===== src/rtl/mips_multicycle_ctrl.sv =====
// Multicycle MIPS control FSM: sequences a shared-memory datapath one step per clock,
// counts retired instructions and flags illegal encodings.
// Optional feature macro: MC_MEM_WAIT_EN (FETCH/MEMRD/MEMWR stall until mem_ready).
module mips_multicycle_ctrl #(
  parameter int unsigned CNT_W        = 16,
  parameter bit          ILLEGAL_HALT = 1'b0
) (
  input  logic             clk,
  input  logic             arst_n,
  input  logic [5:0]       op_code,
  input  logic [5:0]       funct,
  input  logic             zero,
  input  logic             mem_ready,
  output logic             pc_en,
  output logic             ir_write,
  output logic             i_or_d,
  output logic             mem_write,
  output logic             reg_write,
  output logic             reg_dest,
  output logic             mem_to_reg,
  output logic             alu_src_a,
  output logic [1:0]       alu_src_b,
  output logic [2:0]       alu_control,
  output logic [1:0]       pc_src,
  output logic             illegal,
  output logic             halted,
  output logic [3:0]       state_o,
  output logic [CNT_W-1:0] instr_count
);

  typedef enum logic [3:0] {
    StFetch    = 4'd0,
    StDecode   = 4'd1,
    StMemAdr   = 4'd2,
    StMemRd    = 4'd3,
    StMemWb    = 4'd4,
    StMemWr    = 4'd5,
    StExecute  = 4'd6,
    StAluWb    = 4'd7,
    StBranch   = 4'd8,
    StAddiExec = 4'd9,
    StAddiWb   = 4'd10,
    StJump     = 4'd11,
    StRst      = 4'd12,
    StHalt     = 4'd13
  } state_e;

  localparam logic [5:0] OpRtype = 6'b000000;
  localparam logic [5:0] OpLw    = 6'b100011;
  localparam logic [5:0] OpSw    = 6'b101011;
  localparam logic [5:0] OpBeq   = 6'b000100;
  localparam logic [5:0] OpAddi  = 6'b001000;
  localparam logic [5:0] OpJ     = 6'b000010;

  localparam logic [2:0] AluAdd = 3'b010;
  localparam logic [2:0] AluSub = 3'b110;
  localparam logic [2:0] AluAnd = 3'b000;
  localparam logic [2:0] AluOr  = 3'b001;
  localparam logic [2:0] AluSlt = 3'b111;

  state_e           state_q, state_d;
  logic [CNT_W-1:0] count_q;
  logic             retire;
  logic             mem_ok;
  logic             rtype_legal;
  logic [2:0]       rtype_alu;

`ifdef MC_MEM_WAIT_EN
  assign mem_ok = mem_ready;
`else
  // Without wait states every memory access completes in one cycle.
  logic unused_mem_ready;
  assign unused_mem_ready = mem_ready;
  assign mem_ok           = 1'b1;
`endif

  // Decode funct into ALU operation and legality for R-type instructions.
  always_comb begin
    rtype_legal = 1'b1;
    rtype_alu   = AluAdd;
    case (funct)
      6'b100000: rtype_alu = AluAdd;
      6'b100010: rtype_alu = AluSub;
      6'b100100: rtype_alu = AluAnd;
      6'b100101: rtype_alu = AluOr;
      6'b101010: rtype_alu = AluSlt;
      default: begin
        rtype_legal = 1'b0;
        rtype_alu   = AluAdd;
      end
    endcase
  end

  // State register and retired-instruction counter.
  always_ff @(posedge clk or negedge arst_n) begin
    if (!arst_n) begin
      state_q <= StRst;
      count_q <= '0;
    end else begin
      state_q <= state_d;
      if (retire) begin
        count_q <= count_q + CNT_W'(1);
      end
    end
  end

  // Next-state logic and Moore outputs decoded from the current state.
  always_comb begin
    state_d     = state_q;
    retire      = 1'b0;
    pc_en       = 1'b0;
    ir_write    = 1'b0;
    i_or_d      = 1'b0;
    mem_write   = 1'b0;
    reg_write   = 1'b0;
    reg_dest    = 1'b0;
    mem_to_reg  = 1'b0;
    alu_src_a   = 1'b0;
    alu_src_b   = 2'b00;
    alu_control = 3'b000;
    pc_src      = 2'b00;
    illegal     = 1'b0;
    halted      = 1'b0;
    case (state_q)
      StRst: state_d = StFetch;
      StFetch: begin
        ir_write    = mem_ok;
        pc_en       = mem_ok;
        alu_src_b   = 2'b01;
        alu_control = AluAdd;
        if (mem_ok) state_d = StDecode;
      end
      StDecode: begin
        // Branch target is precomputed here while the opcode is decoded.
        alu_src_b   = 2'b11;
        alu_control = AluAdd;
        if ((op_code == OpLw) || (op_code == OpSw)) begin
          state_d = StMemAdr;
        end else if ((op_code == OpRtype) && rtype_legal) begin
          state_d = StExecute;
        end else if (op_code == OpBeq) begin
          state_d = StBranch;
        end else if (op_code == OpAddi) begin
          state_d = StAddiExec;
        end else if (op_code == OpJ) begin
          state_d = StJump;
        end else begin
          illegal = 1'b1;
          state_d = ILLEGAL_HALT ? StHalt : StFetch;
        end
      end
      StMemAdr: begin
        alu_src_a   = 1'b1;
        alu_src_b   = 2'b10;
        alu_control = AluAdd;
        state_d     = (op_code == OpSw) ? StMemWr : StMemRd;
      end
      StMemRd: begin
        i_or_d = 1'b1;
        if (mem_ok) state_d = StMemWb;
      end
      StMemWb: begin
        mem_to_reg = 1'b1;
        reg_write  = 1'b1;
        retire     = 1'b1;
        state_d    = StFetch;
      end
      StMemWr: begin
        i_or_d    = 1'b1;
        mem_write = mem_ok;
        if (mem_ok) begin
          retire  = 1'b1;
          state_d = StFetch;
        end
      end
      StExecute: begin
        alu_src_a   = 1'b1;
        alu_control = rtype_alu;
        state_d     = StAluWb;
      end
      StAluWb: begin
        reg_dest  = 1'b1;
        reg_write = 1'b1;
        retire    = 1'b1;
        state_d   = StFetch;
      end
      StBranch: begin
        alu_src_a   = 1'b1;
        alu_control = AluSub;
        pc_src      = 2'b01;
        pc_en       = zero;
        retire      = 1'b1;
        state_d     = StFetch;
      end
      StAddiExec: begin
        alu_src_a   = 1'b1;
        alu_src_b   = 2'b10;
        alu_control = AluAdd;
        state_d     = StAddiWb;
      end
      StAddiWb: begin
        reg_write = 1'b1;
        retire    = 1'b1;
        state_d   = StFetch;
      end
      StJump: begin
        pc_src  = 2'b10;
        pc_en   = 1'b1;
        retire  = 1'b1;
        state_d = StFetch;
      end
      StHalt: halted = 1'b1;
      default: state_d = StFetch;
    endcase
  end

  assign state_o     = state_q;
  assign instr_count = count_q;

endmodule


===== config.mk =====
export PLATFORM = asap7
export DESIGN_NAME = mips_multicycle_ctrl
export DESIGN_NICKNAME = d
export VERILOG_FILES = /design/src/rtl/mips_multicycle_ctrl.sv
export SDC_FILE = /design/constraint.sdc
export NUM_CORES = 1
export LEC_CHECK = 0
export CAP_MARGIN = 15
export CORE_ASPECT_RATIO = 0.8
export CORE_MARGIN = 0.75
export CORE_UTILIZATION = 48
export CORNER = TC
export CTS_CLUSTER_DIAMETER = 30
export DETAILED_ROUTE_END_ITERATION = 6
export DONT_BUFFER_PORTS = 1
export GPL_ROUTABILITY_DRIVEN = 0
export PLACE_DENSITY_LB_ADDON = 0.25
export SYNTH_ARGS = -nofsm -noshare
export SYNTH_HDL_FRONTEND = slang
export SYNTH_SLANG_ARGS = --single-unit

===== constraint.sdc =====
# times in ps, capacitances in fF
create_clock -name clk -period 430 [get_ports clk]
set_clock_uncertainty 20 [all_clocks]
set_input_delay 86 -clock clk [delete_from_list [all_inputs] [get_ports clk]]
set_output_delay 86 -clock clk [all_outputs]
set_load 0.5 [all_outputs]

Yosys cells after proc, flatten, opt, wreduce, memory -nomap -nowiden

Index checks and enable logic that the tools add are counted.

Bits in registers: 20
Word-level logic and storage cells: 65

Add/sub/neg operators: 1
Eq/ne operators: 22
Muxes and demuxes: 28
Reductions and logical operators: 12

Operators with widths:

| cell                  | count |
|---|---|
| $eq 6x6->1 const B    | 7 |
| $pmux 4 s7            | 1 |
| $eq 4x4->1 const B    | 5 |
| $mux 4                | 5 |
| $add 16x1->16 const B | 1 |
| $eq 4x3->1 const B    | 4 |
| $mux 1                | 16 |
| $pmux 3 s4            | 1 |
| $pmux 3 s3            | 1 |
| $eq 4x2->1 const B    | 2 |
| $reduce_or 4->1       | 2 |
| $eq 6x2->1 const B    | 1 |
| $eq 6x3->1 const B    | 1 |
| $eq 6x4->1 const B    | 1 |
| $logic_not 6->1       | 1 |
| $pmux 2 s3            | 1 |
| $reduce_or 2->1       | 3 |
| $reduce_or 6->1       | 1 |
| $reduce_or 5->1       | 1 |
| $eq 4x1->1 const B    | 1 |
| $logic_not 4->1       | 1 |
| $pmux 2 s2            | 1 |
| $mux 3                | 1 |
| $reduce_or 3->1       | 1 |
| other kinds (3)       | 3 |

Longest topological paths before layout

Gate-level depths: netlist of run 1.

Depth in word-level cells: 7
Depth in mapped cells: 6
Depth with buffers taken out: 5

Worst setup path after synthesis of run 1

Ideal clock, no wire load.

Path type: input-to-output
Start: in op_code[1]
End: out illegal
Arrival: 203.7 ps
Data required time: 324.0 ps
Slack: 120.3 ps
Stages: 5
Path buffers: 0
Cells stage by stage: OR3x1 -> NOR2x1 -> AND5x1 -> OR5x1 -> INVx1

Cells in the longest elaborated chain, start to end: 7

Ends and longest elaborated chain:

| item        | line | RTL |
|---|---|---|
| from (decl) | 10   | `input logic [5:0] op_code,` |
| $eq 6x2->1  | 145  | `end else if (op_code == OpJ) begin` |
| $mux 1      | 145  |  |
| $mux 1      | 143  | `end else if (op_code == OpAddi) begin` |
| $mux 1      | 141  | `end else if (op_code == OpBeq) begin` |
| $mux 1      | 139  | `end else if ((op_code == OpRtype) && rtype_legal) begin` |
| $mux 1 *    | 137  | `if ((op_code == OpLw) \|\| (op_code == OpSw)) begin` |
| $mux 1 *    | 124  | `case (state_q)` |
| to (decl)   | 25   | `output logic illegal,` |

Every way passes the cells marked *; elsewhere a longest branch is shown, timed or not.

Final worst setup path of run 1

Start: reg state_q[1], in the netlist state_o[1]
End: out pc_en

Cells in the longest elaborated chain, start to end: 3

Ends and longest elaborated chain:

| item                                          | line | RTL |
|---|---|---|
| from (decl)                                   | 61   | `state_e state_q, state_d;` |
| from (signal assigned)                        | 97   | `state_q <= StRst;` |
| from (signal assigned)                        | 100  | `state_q <= state_d;` |
| $eq 4x4->1 or $logic_not 4->1 (tied branches) | 124  |  |
| $reduce_or 2->1 (no source line)              | n/a  |  |
| $pmux 1 s2 *                                  | 124  |  |
| to (decl)                                     | 14   | `output logic pc_en,` |

Marked as above.

==> results of run 1 <==
==> stage by stage <==
step / total power, mW / cells / setup WS [ps]
6_report: 0.1718 / 223 / 40.54
5_1_grt: 0.1813 / 223 / 26.78
4_1_cts: 0.1731 / 223 / 40.44
3_5_place_dp: 0.1462 / 218 / 102.1
3_3_place_gp: 0.1453 / 218 / 102.4
2_1_floorplan: 0.1372 / 179 / 120.3
==> layout make-up <==
type	instances	share of cell area
Multi-Input combinational cell	104	0.4971
Tie cell	20	0.03805
Clock buffer	3	0.009512
Sequential cell	20	0.3297
Timing Repair Buffer	2	0.006975
Inverter	31	0.06214
Tap cell	42	0.05327
Clock inverter	1	0.003171
==> cells in the final DEF, fill, tap and decap left out, drive strengths merged <==
| cell | count |
|---|---|
| TIEHI | 20 |
| AO32 | 1 |
| BUF | 5 |
| AO221 | 3 |
| AND5 | 1 |
| OA21 | 7 |
| NOR3 | 2 |
| OR4 | 6 |
| NOR2 | 9 |
| AND2 | 9 |
| INV | 32 |
| OR3 | 3 |
| NAND2 | 7 |
| OR5 | 3 |
| XOR2 | 1 |
| AO21 | 12 |
| AOI21 | 4 |
| DFFASRHQN | 20 |
| AND4 | 2 |
| AO211 | 3 |
| OAI21 | 2 |
| OR2 | 3 |
| XNOR2 | 12 |
| AND3 | 13 |
| OA211 | 1 |
==> sequential cells by signal, indices dropped and copies added, names as in the netlist <==
signal	flops
state_o	4
instr_count	16
==> logic make-up after synthesis <==
| kind of cell | Yosys count |
|---|---|
| other | 1 |
| and+or+nand+nor | 58 |
| AOI/OAI and AO/OA | 33 |
| xor gates and xnor gates | 13 |
| buffers and inverters | 35 |
| DFF | 20 |
==> metal layers <==
layer	up-vias	track usage
M7	-	0
M6	0	0
M5	0	0.03526
M4	42	0.03744
M3	112	0.1450
M2	798	0.1736
M1	552	-
==> cells in the mapped netlist (4+ instances only) <==
| cell | number | area [sq um] |
|---|---|---|
| XNOR2x2_ASAP7_75t_R | 9 | 1.443 |
| AOI21x1_ASAP7_75t_R | 4 | 0.4666 |
| AND2x2_ASAP7_75t_R | 9 | 0.7873 |
| OR4x1_ASAP7_75t_R | 5 | 0.5103 |
| NOR2x1_ASAP7_75t_R | 9 | 0.7873 |
| AND3x1_ASAP7_75t_R | 13 | 1.137 |
| OA21x2_ASAP7_75t_R | 7 | 0.7144 |
| NAND2x1_ASAP7_75t_R | 7 | 0.6124 |
| AO21x1_ASAP7_75t_R | 12 | 1.050 |
| INVx1_ASAP7_75t_R | 28 | 1.225 |
| DFFASRHQNx1_ASAP7_75t_R | 20 | 7.582 |
==> what timing repair did <==
action	CTS	global route
hold endpoints to repair	20	0
gates resized for setup	0	0
hold buffers	1	0
==> worst max path at each step <==
stage,start,slack (ps),to
floorplan,op_code[1],120,illegal
CTS,state_o[1]$_DFFE_PN0N_,40,pc_en
finish,state_o[1]$_DFFE_PN0N_,41,pc_en
global route,state_o[1]$_DFFE_PN0N_,27,pc_en
global placement,state_o[2]$_DFFE_PN1N_,102,instr_count[5]$_DFFE_PN0P_
detailed placement,state_o[1]$_DFFE_PN0N_,102,pc_en
==> report_power, final <==
group | internal [mW] | total [mW] | switching, mW | leakage [nW]
Combinational | 0.0409 | 0.0831 | 0.0422 | 12.9
Sequential | 0.0475 | 0.0624 | 0.0149 | 2.95
Clock | 0.00822 | 0.0263 | 0.0181 | 0.281
==> impl_metrics.env, run 1 <==
export IMPL_routed_wl_m3_um=169
export IMPL_final_core_utilization=0.5522
export IMPL_post_synth_fa_ha_maj_area_fraction=0
export IMPL_first_iter_violations=14
export IMPL_die_width_um=8.858
export IMPL_multiInputGateArea_sq_um=11.43
export IMPL_synth_xor_xnor_area_share=0.1024
export IMPL_start_kind="flip-flop"
export IMPL_drv_max_cap_violation_count=0
export IMPL_r2r_worst_path_cells=5
export IMPL_drt_drc_violations_left=0
export IMPL_netlist_area_sq_um=20.79
export IMPL_finish_instance_area_sq_um=22.99
export IMPL_layout_area_overhead_vs_synth_pct=10.59
export IMPL_dr_pass1_iters=2
export IMPL_finalHoldWorstSlack_ps=20.55
export IMPL_grt_max_degree=21
export IMPL_path_cells="AND2x2 -> NAND2x1 -> INVx1 -> AO221x1"
export IMPL_seqCellArea_sq_um=7.582
export IMPL_relSlewSlack=0.6574
export IMPL_vias_per_cell=6.744
export IMPL_ir_worst_vdd_mv=1.976
export IMPL_wl_m2_um=141
export IMPL_ys_types=30
export IMPL_syn_inst=160
export IMPL_vias=1504
export IMPL_numPortBuffers=0
export IMPL_critPathRequiredTime_ps=324
export IMPL_gr_total_overflow=0
export IMPL_num_fill_cells=222
export IMPL_timing_fmax_mhz=2568
export IMPL_synth_flop_cell="DFFASRHQNx1_ASAP7_75t_R"
export IMPL_critPathMaxStageDelay_ps=104
export IMPL_routed_wirelength_um=390
export IMPL_routed_wire_length_per_instance_um=1.749
export IMPL_pwr_density_cell_mw_per_mm2=7471
export IMPL_grt_first_pass_wirelength_um=645
export IMPL_synth_comb_area_leader="simple AND/OR/NAND/NOR gates"
export IMPL_cp_top_family="flip-flops"
export IMPL_finalSetupViolCount=0
export IMPL_cts_max_level=1
export IMPL_drive_above_1_share=0.2376
export IMPL_run_status="complete, no violations"
export IMPL_num_nets_final=198
export IMPL_rr_startpoint="state_o[2]$_DFFE_PN1N_"
export IMPL_max_slew_worst_pin_slew_ps=109.6
export IMPL_largest_fanout_of_any_net_on_the_critical_path=10
export IMPL_cp_slowest_cell="DFFASRHQNx1_ASAP7_75t_R"
export IMPL_number_of_buffers_added_for_setup_after_cts=0
export IMPL_yosys_warnings=1
export IMPL_i_o_pin_count=53
export IMPL_total_number_of_cells_along_the_worst_setup_path=4
export IMPL_synth_compound_area_frac=0.1844
export IMPL_worstPathArrival_ps=283
export IMPL_timing_final_crit_share=0.9057
export IMPL_clock_path_buffers=2
export IMPL_period_needed_ps=389.5
export IMPL_cts_sinks=20
export IMPL_endpoint_kind="output pin"
export IMPL_number_of_buffers_inserted_during_clock_tree_synthesis=3
export IMPL_root_cell_of_the_clock_tree="BUFx2_ASAP7_75t_R"
export IMPL_core_sq_um=41.64
export IMPL_num_rows=21
export IMPL_vias_in_the_first_global_route=1414
export IMPL_crit_reg2reg_capture="instr_count[5]$_DFFE_PN0P_"
export IMPL_insertedDiodeCount=0
export IMPL_timing_hold_worst_class="input pin to asynchronous set/reset pin"
export IMPL_grt_usage=0.07922
export IMPL_syn_area_per_cell_sq_um=0.1299
export IMPL_synthSimpleGateAreaFrac=0.2630
export IMPL_asyncSetResetFlopFracSynth=1.000
export IMPL_reg2reg_slack_ps=99
export IMPL_placed_cell_area_sq_um=22.63
export IMPL_antenna_violating_nets_post_route=0
export IMPL_clock_latency_ps=49
export IMPL_dr_max_layer_used="M5"
export IMPL_m4WireLength_um=47
export IMPL_initial_core_util=0.4993
export IMPL_critical_path_n_buffers_inverters=1
export IMPL_slew_viol_final=0
export IMPL_tritoncts="done"
export IMPL_hpwlAfterDp_um=312.6
export IMPL_worstSetupPathType="flip-flop to output pin"
export IMPL_synth_ff_latch_count=20
export IMPL_die_height_um=7.386
export IMPL_clk_transition_reported_paths_ps=39
export IMPL_die_area_sq_um=65.43
export IMPL_rsz_0062_raised_after_global_routing="no"
export IMPL_final_hold_viol_count=0
export IMPL_ys_seq_area_frac=0.3647
export IMPL_final_setup_tns_ps=0
export IMPL_static_leakage_power_nw=16.14
No activity file was read; power rests on OpenSTA's default activity.
==> run 2, diff against run 1 <==
CELL_PAD_IN_SITES_DETAIL_PLACEMENT = 0   (was unset)
CELL_PAD_IN_SITES_GLOBAL_PLACEMENT = 2   (was unset)
CORE_UTILIZATION = 41   (was 48)
==> run 2 against run 1 <==
Utilization fell by 8.5 points. Design area grew 0.19%. Largest cell class unchanged. Global-route usage decreased by 1.2 points. Worst hold slack improved by 5.4 ps. Worst setup slack better by 3.7 ps. Non-clock buffer count unchanged.
==> impl_metrics.env, run 2 (same netlist as run 1, synthesis figures left out) <==
export IMPL_gr_total_overflow=0
export IMPL_clock_latency_ps=46
export IMPL_routed_wirelength_um=404
export IMPL_insertedDiodeCount=0
export IMPL_finish_instance_area_sq_um=23.04
export IMPL_clk_transition_reported_paths_ps=33
export IMPL_post_cts_resized=0
export IMPL_cts_sinks=20
export IMPL_slew_viol_final=0
export IMPL_drt_drc_violations_left=0
export IMPL_endpoint_kind="output pin"
export IMPL_multiInputGateArea_sq_um=11.43
export IMPL_largest_fanout_of_any_net_on_the_critical_path=10
export IMPL_antenna_violating_nets_post_route=0
export IMPL_dr_pass1_iters=3
export IMPL_share_seq_of_total_power=0.356
export IMPL_placed_cell_area_sq_um=22.74
export IMPL_die_height_um=7.869
export IMPL_final_setup_tns_ps=0
export IMPL_pwr_density_cell_mw_per_mm2=7323
export IMPL_comb_power_share=0.507
export IMPL_vias_per_cell=6.752
export IMPL_mostFrequentLayoutCells="INVx1_ASAP7_75t_R, DFFASRHQNx1_ASAP7_75t_R, TIEHIx1_ASAP7_75t_R"
export IMPL_holdBufCountCts=1
export IMPL_grt_max_degree=21
export IMPL_num_fill_cells=277
export IMPL_mostFrequentLayoutCell="INVx1_ASAP7_75t_R"
export IMPL_rsz_0062_raised_after_global_routing="no"
export IMPL_seqCellArea_sq_um=7.582
export IMPL_static_leakage_power_nw=16.06
export IMPL_power_switching_mw=0.07293
export IMPL_largest_reg_flops=16
export IMPL_cts_max_level=1
export IMPL_worstPathArrival_ps=280
export IMPL_tritoncts="done"
export IMPL_timing_hold_worst_class="input pin to asynchronous set/reset pin"
export IMPL_num_nets_final=198
export IMPL_worstSetupPathType="flip-flop to output pin"
export IMPL_die_width_um=9.461
export IMPL_drv_max_cap_violation_count=0
export IMPL_die_area_sq_um=74.45
export IMPL_hpwlAfterDp_um=315.9
export IMPL_grt_first_pass_wirelength_um=641
export IMPL_power_share_clock=0.137
export IMPL_run_status="complete, no violations"
export IMPL_period_needed_ps=385.8
export IMPL_vias_in_the_first_global_route=1408
export IMPL_root_cell_of_the_clock_tree="BUFx2_ASAP7_75t_R"
export IMPL_relSlewSlack=0.6436
export IMPL_first_iter_violations=49
export IMPL_p_int_mw=0.09575
export IMPL_critPathRequiredTime_ps=324
export IMPL_timing_fmax_mhz=2592
export IMPL_vias=1526
export IMPL_max_slew_worst_pin_slew_ps=114.0
export IMPL_routed_wire_length_per_instance_um=1.788
export IMPL_timing_final_ws_setup_ps=44.23
export IMPL_layout_area_overhead_vs_synth_pct=10.80
export IMPL_initial_core_util=0.4218
export IMPL_final_core_utilization=0.4673
export IMPL_core_sq_um=49.30
export IMPL_number_of_buffers_inserted_during_clock_tree_synthesis=3
export IMPL_timing_final_crit_share=0.8971
export IMPL_start_kind="flip-flop"
export IMPL_i_o_pin_count=53
export IMPL_reg2reg_slack_ps=98
export IMPL_number_of_buffers_added_for_setup_after_cts=0
export IMPL_drive_above_1_share=0.2333
export IMPL_finalSetupViolCount=0
export IMPL_ir_worst_vdd_mv=2.279
export IMPL_sw_frac_of_total=0.4323
export IMPL_numPortBuffers=0
export IMPL_num_rows=23
export IMPL_clock_path_buffers=2
export IMPL_pre_cts_ws_ps=100.3
export IMPL_grt_usage=0.06756
export IMPL_final_hold_viol_count=0
==> run 2: changes by cell type in the layout (fill, tap and decap cells not counted), sizes merged <==
cell  change
INV       -1
==> run 2: path summary, 6_finish.rpt <==
check | end | from | cells past startpoint
setup / recovery | pc_en | state_o[1]$_DFFE_PN0N_ | 4
max in group asynchronous | state_o[2]$_DFFE_PN1N_ | arst_n | 1
min in group clk | state_o[1]$_DFFE_PN0N_ | op_code[3] | 2
setup reg to reg | instr_count[5]$_DFFE_PN0P_ | state_o[3]$_DFFE_PN1N_ | 5
hold reg to reg | instr_count[10]$_DFFE_PN0P_ | instr_count[10]$_DFFE_PN0P_ | 1
hold / removal | instr_count[13]$_DFFE_PN0P_ | arst_n | 1
==> run 2: final cells by class <==
cell class              count  share of cell area
well taps                  46             0.05823
multi-input cells         104              0.4962
repair buffers              2            0.006962
tie cells                  20             0.03797
clock buffers               3            0.009494
inverters                  31             0.06203
flip-flops and latches     20              0.3291
==> run 2: power by group through the flow <==
stage	clock network, mW	registers, mW	logic, mW
floorplan	0	0.0563	0.0808
global placement	0	0.0614	0.0838
detailed placement	0	0.0616	0.0841
CTS	0.0241	0.0602	0.0856
global route	0.0255	0.0611	0.0905
finish	0.0231	0.0600	0.0856
==> run 2: worst max-delay path: stages, from the launching register on <==
cell,delay (ps)
DFFASRHQNx1_ASAP7_75t_R,103
AND2x2_ASAP7_75t_R,49
NAND2x1_ASAP7_75t_R,22
INVx1_ASAP7_75t_R,25
AO221x1_ASAP7_75t_R,33
==> run 2: metal layers <==
metal	track usage	vias to the layer above	wire length [um]
M7	0	-	0
M5	0.02600	0	30
M1	-	551	-
M6	0	0	0
M2	0.1538	828	150
M4	0.02953	49	41
M3	0.1231	98	180
==> run 2: metrics by stage <==
stage | power (mW) | hold WS (ps) | cells
final | 0.1687 | 25.91 | 226
after global routing | 0.1772 | 25.81 | 226
after CTS | 0.1699 | 26.92 | 226
after detailed placement | 0.1457 | 41.13 | 222
after global placement | 0.1452 | 41.25 | 222
after floorplan | 0.1372 | 39.33 | 179
==> run 3, diff against run 2 <==
--- a/constraint.sdc
+++ b/constraint.sdc
@@ -5,2 +5,2 @@
 set_output_delay 86 -clock clk [all_outputs]
-set_load 0.5 [all_outputs]
+set_load 5 [all_outputs]
==> run 3 against run 2 <==
Sequential cell count stayed put. Highest routed layer unchanged. Clock-buffer cell count grew 1. Wire length decreased by 0.25%. Fmax is 4.9% lower. Combinational power is 44% higher. Non-clock buffer count up 2. Sequential share of layout area decreased by 0.49 points.
==> impl_metrics.env, run 3 (same netlist as run 1, synthesis figures left out) <==
export IMPL_run_status="complete, no violations"
export IMPL_core_sq_um=49.30
export IMPL_antenna_violating_nets_post_route=0
export IMPL_clock_path_buffers=2
export IMPL_vias=1476
export IMPL_vias_per_cell=6.445
export IMPL_die_width_um=9.461
export IMPL_routed_wirelength_um=403
export IMPL_num_nets_final=200
export IMPL_placed_cell_area_sq_um=22.92
export IMPL_period_needed_ps=405.8
export IMPL_critPathMaxStageDelay_ps=107
export IMPL_drive_above_1_share=0.2459
export IMPL_finish_instance_area_sq_um=23.39
export IMPL_slew_viol_final=0
export IMPL_grt_first_pass_wirelength_um=641
export IMPL_static_leakage_power_nw=16.77
export IMPL_timing_hold_worst_class="input pin to asynchronous set/reset pin"
export IMPL_cp_top_family="flip-flops"
export IMPL_mostFrequentLayoutCell="INVx1_ASAP7_75t_R"
export IMPL_clock_latency_ps=47
export IMPL_grt_usage=0.06752
export IMPL_mostFrequentLayoutCells="INVx1_ASAP7_75t_R, DFFASRHQNx1_ASAP7_75t_R, TIEHIx1_ASAP7_75t_R"
export IMPL_critPathRequiredTime_ps=324
export IMPL_path_cells="NAND2x1 -> INVx1 -> AO221x1"
export IMPL_root_cell_of_the_clock_tree="BUFx2_ASAP7_75t_R"
export IMPL_endpoint_kind="output pin"
export IMPL_worstSetupPathType="flip-flop to output pin"
export IMPL_vias_in_the_first_global_route=1387
export IMPL_grt_max_degree=21
export IMPL_hpwlAfterDp_um=317.1
export IMPL_final_setup_tns_ps=0
export IMPL_die_height_um=7.869
export IMPL_num_fill_cells=295
export IMPL_first_iter_violations=40
export IMPL_relSlewSlack=0.6263
export IMPL_timing_fmax_mhz=2464
export IMPL_critical_path_n_buffers_inverters=1
export IMPL_cp_slowest_cell="DFFASRHQNx1_ASAP7_75t_R"
export IMPL_largest_fanout_of_any_net_on_the_critical_path=13
export IMPL_clk_transition_reported_paths_ps=35
export IMPL_drt_drc_violations_left=0
export IMPL_tritoncts="done"
export IMPL_layout_area_overhead_vs_synth_pct=12.48
export IMPL_cts_max_level=1
export IMPL_pwr_density_cell_mw_per_mm2=9280
export IMPL_start_kind="flip-flop"
export IMPL_initial_core_util=0.4218
export IMPL_number_of_buffers_added_for_setup_after_cts=0
export IMPL_drv_max_cap_violation_count=0
export IMPL_numPortBuffers=0
export IMPL_i_o_pin_count=53
export IMPL_gr_total_overflow=0
export IMPL_worstPathArrival_ps=300
export IMPL_cts_sinks=20
export IMPL_dr_pass1_iters=2
export IMPL_ir_worst_vdd_mv=2.666
export IMPL_largest_reg_flops=16
export IMPL_die_area_sq_um=74.45
export IMPL_max_slew_worst_pin_slew_ps=119.6
export IMPL_rsz_0062_raised_after_global_routing="no"
export IMPL_finalSetupViolCount=0
export IMPL_number_of_buffers_inserted_during_clock_tree_synthesis=3
export IMPL_timing_final_crit_share=0.9436
export IMPL_num_rows=23
export IMPL_routed_wire_length_per_instance_um=1.760
export IMPL_final_hold_viol_count=0
export IMPL_insertedDiodeCount=0
-- run 3: changes by cell type in the layout (fill, tap and decap cells not counted), sizes merged --
cell  before  now
BUF        5    8
-- run 3: stage by stage --
stage               instances  power, mW  worst slack [ps]  hold slack (ps)    util
global route              229     0.2254             9.825            24.90  0.4744
floorplan                 179     0.1768             93.57            39.33       -
global placement          224     0.1854             81.84            41.56  0.4650
detailed placement        224     0.1860             79.50            41.53  0.4650
finish                    229     0.2170             24.23            23.89  0.4744
CTS                       229     0.2185             23.15            25.15  0.4744
-- run 3: where the power goes --
group | total, mW | switching, mW | internal (mW)
registers | 0.0621 | 0.0146 | 0.0475
clock network | 0.0315 | 0.0165 | 0.0150
logic | 0.123 | 0.0815 | 0.0419
total | 0.217 | 0.113 | 0.104
-- run 3: path summary, 6_finish.rpt --
check | endpoint | start | depth (start not counted) | slack [ps]
min reg2reg | instr_count[10]$_DFFE_PN0P_ | instr_count[10]$_DFFE_PN0P_ | 1 | 42
max in group asynchronous | state_o[3]$_DFFE_PN1N_ | arst_n | 1 | 315
min in group clk | state_o[1]$_DFFE_PN0N_ | op_code[3] | 2 | 32
min | instr_count[7]$_DFFE_PN0P_ | arst_n | 1 | 24
max reg2reg | instr_count[14]$_DFFE_PN0P_ | state_o[0]$_DFFE_PN0N_ | 5 | 82
max | pc_en | state_o[3]$_DFFE_PN1N_ | 3 | 24
-- run 3: layout make-up --
type                            count  area [sq um]  share of cell area
Tap cell                           46         1.341             0.05736
Timing Repair Buffer                4        0.3353             0.01434
Multi-Input combinational cell    104         11.43              0.4888
Inverter                           31         1.429             0.06110
Sequential cell                    20         7.582              0.3242
Clock buffer                        4        0.3937             0.01683
Tie cell                           20        0.8748             0.03741
-- run 3: timing repair --
action,4_1_cts,5_1_grt
endpoints found under the hold margin,20,0
hold buffers,1,0
resized for setup,0,0
-- run 3: layer usage --
metal,routed length [um],vias up,GRT usage
M5,27,0,0.01753
M2,152,782,0.1570
M6,0,0,0
M1,-,555,-
M4,47,40,0.03343
M7,0,-,0
M3,175,99,0.1231
